## config.mk

```make
export PLATFORM = ihp-sg13g2
export DESIGN_NAME = e203_exu_regfile_ctx
export DESIGN_NICKNAME = d
export VERILOG_FILES = /design/src/rtl/e203_rfctx_pkg.sv /design/src/rtl/e203_rfctx_seq.sv /design/src/rtl/e203_exu_regfile_ctx.sv
export SDC_FILE = /design/constraint.sdc
export NUM_CORES = 2
export LEC_CHECK = 0
export ABC_CLOCK_PERIOD_IN_PS = 30600
export BUFFER_PORTS_ARGS = -buffer_cell sg13g2_buf_4
export CORE_MARGIN = 24
export CORE_UTILIZATION = 31
export CTS_CLUSTER_DIAMETER = 80
export DETAILED_ROUTE_END_ITERATION = 10
export SLEW_MARGIN = 10
export SYNTH_ARGS = -nofsm -noshare
export SYNTH_HDL_FRONTEND = slang
export SYNTH_SLANG_ARGS = --single-unit
```

## constraint.sdc

```tcl
create_clock -name clk -period 30.6 [get_ports clk]
set_clock_uncertainty 0.2 [all_clocks]
set_input_delay 6.12 -clock clk [delete_from_list [all_inputs] [get_ports clk]]
set_output_delay 6.12 -clock clk [all_outputs]
set_load 0.005 [all_outputs]
```

## src/rtl/e203_rfctx_pkg.sv

```systemverilog
// Shared types and slot-mapping helpers for the context save/restore register file.
package e203_rfctx_pkg;

    typedef enum logic [1:0] {
        ST_IDLE    = 2'd0,
        ST_SAVE    = 2'd1,
        ST_RESTORE = 2'd2
    } rfctx_state_e;

    localparam logic [31:0] DEF_SAVE_MASK = 32'hF003_FCE2;
    localparam int unsigned DEF_LANES     = 4;

    // True when register idx is selected by mask.
    function automatic logic mask_has(input logic [31:0] mask, input int unsigned idx);
        logic [31:0] sh;
        sh = mask >> idx;
        return sh[0];
    endfunction

    // Number of saved registers; x0 is never saved.
    function automatic int unsigned popcount(input logic [31:0] mask);
        int unsigned n;
        n = 0;
        for (int unsigned b = 1; b < 32; b++) begin
            if (mask_has(mask, b)) n++;
        end
        return n;
    endfunction

    // Register index carried by slot s (s-th masked register, ascending).
    function automatic int unsigned slot_idx(input logic [31:0] mask, input int unsigned s);
        int unsigned n;
        int unsigned idx;
        n   = 0;
        idx = 0;
        for (int unsigned b = 1; b < 32; b++) begin
            if (mask_has(mask, b)) begin
                if (n == s) idx = b;
                n++;
            end
        end
        return idx;
    endfunction

    // Beats needed for nslot registers; at least one so the engine always terminates.
    function automatic int unsigned nbeat(input int unsigned nslot, input int unsigned lanes);
        return (nslot == 0) ? 1 : (nslot + lanes - 1) / lanes;
    endfunction

    localparam int unsigned DEF_NSLOT = popcount(DEF_SAVE_MASK);
    localparam int unsigned DEF_NBEAT = nbeat(DEF_NSLOT, DEF_LANES);

endpackage

```

## src/rtl/e203_rfctx_seq.sv

```systemverilog
// Save/restore sequencer: FSM, beat counter, return-address capture and done pulse.
module e203_rfctx_seq
    import e203_rfctx_pkg::*;
#(
    parameter int unsigned XLEN   = 32,
    parameter int unsigned NBEAT  = 4,
    parameter int unsigned BCNT_W = 2
) (
    input  logic              clk,
    input  logic              rst,
    input  logic              save_req,
    input  logic              restore_req,
    input  logic [XLEN-1:0]   ra_dat,
    input  logic              sv_ready,
    input  logic              rs_valid,
    output logic              busy,
    output logic              done,
    output logic              sv_valid,
    output logic              sv_last,
    output logic              rs_ready,
    output logic [BCNT_W-1:0] bcnt,
    output logic [XLEN-1:0]   ra_q,
    output logic              save_fire,
    output logic              restore_fire
);

    rfctx_state_e state;
    rfctx_state_e state_nxt;
    logic         last_beat;

    assign last_beat = (bcnt == BCNT_W'(NBEAT - 1));

    // State register.
    always_ff @(posedge clk or posedge rst) begin
        if (rst) state <= ST_IDLE;
        else     state <= state_nxt;
    end

    // Next state: save wins over restore; requests are only sampled in IDLE.
    always_comb begin
        state_nxt = state;
        case (state)
            ST_IDLE: begin
                if (save_req)         state_nxt = ST_SAVE;
                else if (restore_req) state_nxt = ST_RESTORE;
            end
            ST_SAVE: begin
                if (save_fire && last_beat) state_nxt = ST_IDLE;
            end
            ST_RESTORE: begin
                if (restore_fire && last_beat) state_nxt = ST_IDLE;
            end
            default: state_nxt = ST_IDLE;
        endcase
    end

    // Handshake outputs and fire strobes, decoded from state.
    always_comb begin
        busy         = (state != ST_IDLE);
        sv_valid     = (state == ST_SAVE);
        rs_ready     = (state == ST_RESTORE);
        sv_last      = sv_valid && last_beat;
        save_fire    = sv_valid && sv_ready;
        restore_fire = rs_ready && rs_valid;
    end

    // Beat counter: advances per accepted beat, wraps to 0 after the last one.
    always_ff @(posedge clk or posedge rst) begin
        if (rst) begin
            bcnt <= '0;
        end else if (save_fire || restore_fire) begin
            bcnt <= last_beat ? '0 : bcnt + 1'b1;
        end
    end

    // Capture the x1 reload value together with an accepted save request.
    always_ff @(posedge clk or posedge rst) begin
        if (rst) begin
            ra_q <= '0;
        end else if (state == ST_IDLE && save_req) begin
            ra_q <= ra_dat;
        end
    end

    // One-cycle done pulse in the cycle after the final beat.
    always_ff @(posedge clk or posedge rst) begin
        if (rst) done <= 1'b0;
        else     done <= (save_fire || restore_fire) && last_beat;
    end

endmodule

```

## src/rtl/e203_exu_regfile_ctx.sv

```systemverilog
// EXU register file with a masked, beat-streamed context save/restore engine.
module e203_exu_regfile_ctx
    import e203_rfctx_pkg::*;
#(
    parameter int unsigned XLEN      = 32,
    parameter int unsigned NREGS     = 32,
    parameter int unsigned RFIDX_W   = $clog2(NREGS),
    parameter logic [31:0] SAVE_MASK = 32'hF003_FCE2,
    parameter int unsigned LANES     = 4,
    parameter int unsigned LOAD_RA   = 1
) (
    input  logic                  clk,
    input  logic                  rst,
    input  logic [RFIDX_W-1:0]    rd1_idx,
    input  logic [RFIDX_W-1:0]    rd2_idx,
    output logic [XLEN-1:0]       rd1_dat,
    output logic [XLEN-1:0]       rd2_dat,
    input  logic                  wb_wen,
    input  logic [RFIDX_W-1:0]    wb_idx,
    input  logic [XLEN-1:0]       wb_dat,
    input  logic                  save_req,
    input  logic                  restore_req,
    input  logic [XLEN-1:0]       ra_dat,
    output logic                  busy,
    output logic                  done,
    output logic                  sv_valid,
    input  logic                  sv_ready,
    output logic [LANES*XLEN-1:0] sv_data,
    output logic                  sv_last,
    input  logic                  rs_valid,
    output logic                  rs_ready,
    input  logic [LANES*XLEN-1:0] rs_data,
    output logic [XLEN-1:0]       x1_r,
    output logic [XLEN-1:0]       x2_sp
);

    // Mask bits above the implemented register count are dropped.
    localparam logic [31:0] EFF_MASK = (NREGS >= 32) ? SAVE_MASK
                                     : (SAVE_MASK & 32'((64'd1 << NREGS) - 64'd1));
    localparam int unsigned NSLOT  = popcount(EFF_MASK);
    localparam int unsigned NBEAT  = nbeat(NSLOT, LANES);
    localparam int unsigned BCNT_W = (NBEAT > 1) ? $clog2(NBEAT) : 1;
    localparam int unsigned NPAD   = NBEAT * LANES;

    logic [XLEN-1:0]   regs     [NREGS];
    logic [XLEN-1:0]   regs_d   [NREGS];
    logic [XLEN-1:0]   slot_val [NPAD];
    logic [BCNT_W-1:0] bcnt;
    logic [XLEN-1:0]   ra_q;
    logic              save_fire;
    logic              restore_fire;
    logic              save_last;

    e203_rfctx_seq #(
        .XLEN   (XLEN),
        .NBEAT  (NBEAT),
        .BCNT_W (BCNT_W)
    ) u_seq (
        .clk          (clk),
        .rst          (rst),
        .save_req     (save_req),
        .restore_req  (restore_req),
        .ra_dat       (ra_dat),
        .sv_ready     (sv_ready),
        .rs_valid     (rs_valid),
        .busy         (busy),
        .done         (done),
        .sv_valid     (sv_valid),
        .sv_last      (sv_last),
        .rs_ready     (rs_ready),
        .bcnt         (bcnt),
        .ra_q         (ra_q),
        .save_fire    (save_fire),
        .restore_fire (restore_fire)
    );

    assign save_last = save_fire && sv_last;

    // Slot-ordered view of the saved registers, zero-padded to whole beats.
    always_comb begin
        for (int unsigned s = 0; s < NPAD; s++) begin
            slot_val[s] = '0;
            if (s < NSLOT) slot_val[s] = regs[slot_idx(EFF_MASK, s)];
        end
    end

    // Save payload for the current beat; lane 0 sits in the MSBs.
    always_comb begin
        int unsigned base;
        base    = 32'(bcnt) * LANES;
        sv_data = '0;
        for (int unsigned j = 0; j < LANES; j++) begin
            if (base + j < NSLOT) sv_data[(LANES-1-j)*XLEN +: XLEN] = slot_val[base + j];
        end
    end

    // Next register values: restore beat > x1 reload > write-back (IDLE only).
    // Each register's slot position is a constant, so the restore decode
    // collapses to a beat-counter compare per masked register.
    always_comb begin
        int unsigned s;
        s      = 0;
        regs_d = regs;
        for (int unsigned i = 1; i < NREGS; i++) begin
            s = popcount(EFF_MASK & ((32'd1 << i) - 32'd1));
            if (mask_has(EFF_MASK, i) && restore_fire && (32'(bcnt) == s / LANES)) begin
                regs_d[i] = rs_data[(LANES-1-(s % LANES))*XLEN +: XLEN];
            end else if (LOAD_RA != 0 && i == 1 && save_last) begin
                regs_d[i] = ra_q;
            end else if (wb_wen && !busy && 32'(wb_idx) == i) begin
                regs_d[i] = wb_dat;
            end
        end
        regs_d[0] = '0;
    end

    // Register array; reset clears everything and pre-empts any pending write.
    always_ff @(posedge clk or posedge rst) begin
        if (rst) begin
            for (int unsigned i = 0; i < NREGS; i++) regs[i] <= '0;
        end else begin
            regs <= regs_d;
        end
    end

    // Combinational read ports without write bypass; x0 reads zero.
    always_comb begin
        rd1_dat = '0;
        rd2_dat = '0;
        if (rd1_idx != '0 && 32'(rd1_idx) < NREGS) rd1_dat = regs[rd1_idx];
        if (rd2_idx != '0 && 32'(rd2_idx) < NREGS) rd2_dat = regs[rd2_idx];
    end

    assign x1_r  = regs[1];
    assign x2_sp = regs[2];

endmodule

```

==> flow_summary.rst <==
.. list-table::
   :header-rows: 1

   * - Metric
     - Value
   * - Status
     - finished with violations
   * - Violations in the final reports
     - max-fanout violations
   * - Setup slack after layout
     - approximately 15 ns
   * - Synth top area cells
     - dfrbpq_1 (43%), mux2_1 (26%), mux4_1 (19%)
   * - Proportion of layout cells with a drive suffix above 1
     - 12.6%
   * - Vias post-DR
     - 45,975
   * - Total Routing Usage GR
     - about a tenth
   * - Area of the core region
     - 0.373 mm^2
   * - Placed wire-length estimate after detailed placement
     - slightly below 300 mm
   * - Proportion of netlist area held by the largest area contributor
     - 43.2%
   * - Pin slew with the least headroom to its limit
     - around 1.4 ns
   * - Average footprint of a synthesized cell
     - 25.2 um^2
   * - Well Taps
     - 0
   * - Total of hold buffers inserted after clock tree synthesis
     - 0
   * - Relative contribution of the clock network to total power
     - 25.0%
   * - Area Overhead vs Synth
     - 13.4%
   * - Detailed-route wire length
     - 368 mm
   * - Final worst path period share
     - between 50 and 60%
   * - Final routed wire length divided by cell count
     - ~66 um
   * - Clock transition at path regs
     - 0.03 ns
   * - Pre-CTS worst setup slack
     - 14.78 ns
   * - Number of different library cells in the post-synthesis netlist
     - 36
   * - Vertical die dimension
     - 662 um
   * - Clock buffer count from CTS
     - 186
   * - Crit path capture type
     - output pin
   * - First-pass GRT wire length
     - around 490 mm
   * - Max transition margin
     - 43.7%
   * - Pin count of the biggest net entering global routing
     - 17
   * - Post-synthesis instance total
     - 4,639
   * - Cts repair resizes
     - 0
   * - Largest voltage drop on the vdd net
     - between 0.6 and 0.7 mV
   * - Design internal power
     - ~4400 uW
   * - Static leakage power
     - 16.1 uW
   * - Post-synthesis sequential element count
     - roughly 1,000
   * - CTS Root Buffer Type
     - buf_16
   * - Synth Flop Type
     - dfrbpq_1
   * - Number of warnings reported in the yosys synthesis log
     - 1
   * - Remaining antenna violation count after routing
     - 0
   * - Critical path data required time
     - 24.28 ns
   * - Clock H-tree levels
     - 5
   * - Placement Cell Area
     - 0.123 mm^2
   * - Net count reported at finish
     - around 5,700
   * - Initial detailed-routing violation count
     - between 3,000 and 4,000
   * - Total standard cell area after synthesis
     - between 0.1 and 0.15 mm^2
   * - Setup-failing EPs final
     - 0
   * - Proportion of power drawn by combinational gates
     - 26.3%
   * - Area of the die
     - 0.438 mm^2
   * - Post-DR vias/cell
     - between 8 and 9
   * - Worst EP arrival
     - 9.57 ns
   * - Antenna diode instance count
     - 0
   * - Final critical delay including setup and external delays
     - around 16 ns
   * - Proportion of synthesized chip area in sequential cells
     - between 40% and 50%
   * - Floorplan die width
     - 662 um
   * - Top achievable clock speed
     - 0.0629 GHz
   * - Clock Path Buffers
     - 4
   * - Worst-skew pair later-pin latency
     - 0.43 ns
   * - Port buffer count
     - 474
   * - Placer's final routability congestion estimate
     - approximately 0.53
   * - Worst hold margin
     - between 0.1 and 0.15 ns
   * - Sequential cell fraction of total power
     - 48.7%
   * - Initial core utilization
     - 31.3%
   * - Setup Fix Bufs, Post-CTS
     - 0
   * - Max-fanout violation count
     - 1
   * - I/O pins
     - 475
   * - Setup repair after global routing missed its margin
     - false
   * - Placed Cells incl. Taps
     - about 5,300
   * - Switching share of total power
     - roughly a quarter
   * - Maximum fanout encountered on the critical timing path
     - 8
   * - Vias in the first global route
     - ~48,000
   * - Worst setup path class
     - in -> out
   * - Post-route non-filler standard cell count
     - 5,539
   * - Total negative setup slack
     - 0 ns
   * - Number of max-capacitance violations reported
     - 0
   * - Number of design rule violations left after detail routing
     - 0
   * - Area of all placed cells without fillers
     - 0.132 mm^2
   * - Most area-hungry cell type in the Yosys netlist
     - dfrbpq_1
   * - Iteration count of the initial detailed-routing pass
     - 6
   * - Number of hold violations in the final report
     - 0
   * - Net Sw Power
     - 1400 uW
   * - CP Launch Type
     - primary input
   * - Number of standard-cell rows in the floorplan
     - 161
   * - Clk sinks
     - between 1,000 and 1,500
   * - Net count after synthesis
     - approximately 4,900
   * - Path category of the worst min-delay check
     - reg -> reg
   * - Power per unit of standard cell area
     - about 44 mW/mm^2
   * - GRT overflow
     - 0
   * - Clock tree from TritonCTS
     - done
   * - Number of antenna violations at the first check in global routing
     - 5
   * - Final-report max-slew violation count
     - 0
-- through the flow --
stage / utilization [%] / total power [uW]
6_report: 35.5 / 5810
3_3_place_gp: 33.0 / 4340
2_1_floorplan: - / 3810
5_1_grt: 35.5 / 5970
3_5_place_dp: 33.0 / 4360
4_1_cts: 35.5 / 5780
-- path summary, 6_finish.rpt --
check | start | endpoint | slack, ns | depth (start not counted)
setup / recovery | rd2_idx[0] | rd2_dat[12] | 14.71 | 14
hold reg to reg | u_seq.ra_q[12]$_DFFE_PP0P_ | u_seq.ra_q[12]$_DFFE_PP0P_ | 0.11 | 1
min in group asynchronous | rst | u_seq.ra_q[13]$_DFFE_PP0P_ | 5.83 | 2
setup reg to reg | u_seq.bcnt[0]$_DFFE_PP0P_ | regs[625]$_DFFE_PP0P_ | 26.09 | 11
hold / removal | u_seq.ra_q[12]$_DFFE_PP0P_ | u_seq.ra_q[12]$_DFFE_PP0P_ | 0.11 | 1
max in group asynchronous | rst | regs[734]$_DFFE_PP0P_ | 21.88 | 12
-- power groups by stage --
stage / clock network, uW / logic, uW / registers, uW
2_1_floorplan: 0 / 1060 / 2750
3_5_place_dp: 0 / 1530 / 2830
5_1_grt: 1490 / 1630 / 2860
4_1_cts: 1430 / 1540 / 2810
3_3_place_gp: 0 / 1520 / 2820
6_report: 1450 / 1530 / 2830
-- cell type report --
type,instances,area [um^2]
clock buffer,203,9160
fill,22425,241000
sequential,1029,50400
inverter,25,149
clock inverter,17,109
multi-input combinational,2950,59500
timing repair buffer,1315,13000
-- flip-flops by register name, indices dropped and copies added (netlist names) --
register and cells:
u_seq.state 2, u_seq.bcnt 2, u_seq.done 1, u_seq.ra_q 32, x1_r 32, regs 928
x2_sp 32
-- cells in the mapped netlist (25+ instances only) --
cell / count
buf_8: 46
dfrbpq_1: 1029
buf_2: 238
nand2_1: 93
nand2b_1: 25
a21oi_1: 108
mux4_1: 587
nor2_1: 107
o21ai_1: 43
mux2_1: 1698
a221oi_1: 77
buf_1: 256
a22oi_1: 84
nor2b_1: 44
buf_4: 90
-- metal layers --
layer | GRT usage [%] | vias up | share of wire, % | wire length (um)
Metal5 | 0.132 | - | 0.45 | 1650
Metal4 | 0.659 | 74 | 4.7 | 17500
Metal3 | 18.2 | 1780 | 48 | 175000
Metal2 | 23.5 | 23187 | 47 | 174000
Metal1 | - | 20934 | - | -
-- logic make-up (layout without fill, tap and decap cells) --
logic type | count (synthesis) | in the layout | synth area share [%]
mux | 2285 | 2285 | 45.6
buf+inv | 660 | 1560 | 5.81
compound gates | 313 | 313 | 2.92
flops | 1029 | 1029 | 43.2
simple gates | 350 | 350 | 2.51
xor+xnor | 2 | 2 | 0.0249
-- worst max-delay path, stage by stage --
cell and delay [ns]:
buf_4 0.07, buf_1 0.22, buf_1 0.33, buf_1 0.28, buf_1 0.32, buf_1 0.37
buf_1 0.39, buf_1 0.31, buf_1 0.30, mux4_1 0.30, mux2_1 0.13, a22oi_1 0.10
nand2_1 0.19, buf_4 0.13
-- cell usage in the layout, fill, tap and decap left out, types with 22 or more instances in the layout --
master    instances
buf_16          201
nor2_1          107
buf_4           474
buf_1           841
mux2_1         1698
dfrbpq_1       1029
a21oi_1         108
inv_1            34
nand2b_1         25
a22oi_1          84
nand2_1          93
mux4_1          587
o21ai_1          43
nor2b_1          44
nor3_1           22
a221oi_1         77
No activity file was read; power rests on OpenSTA's default activity.
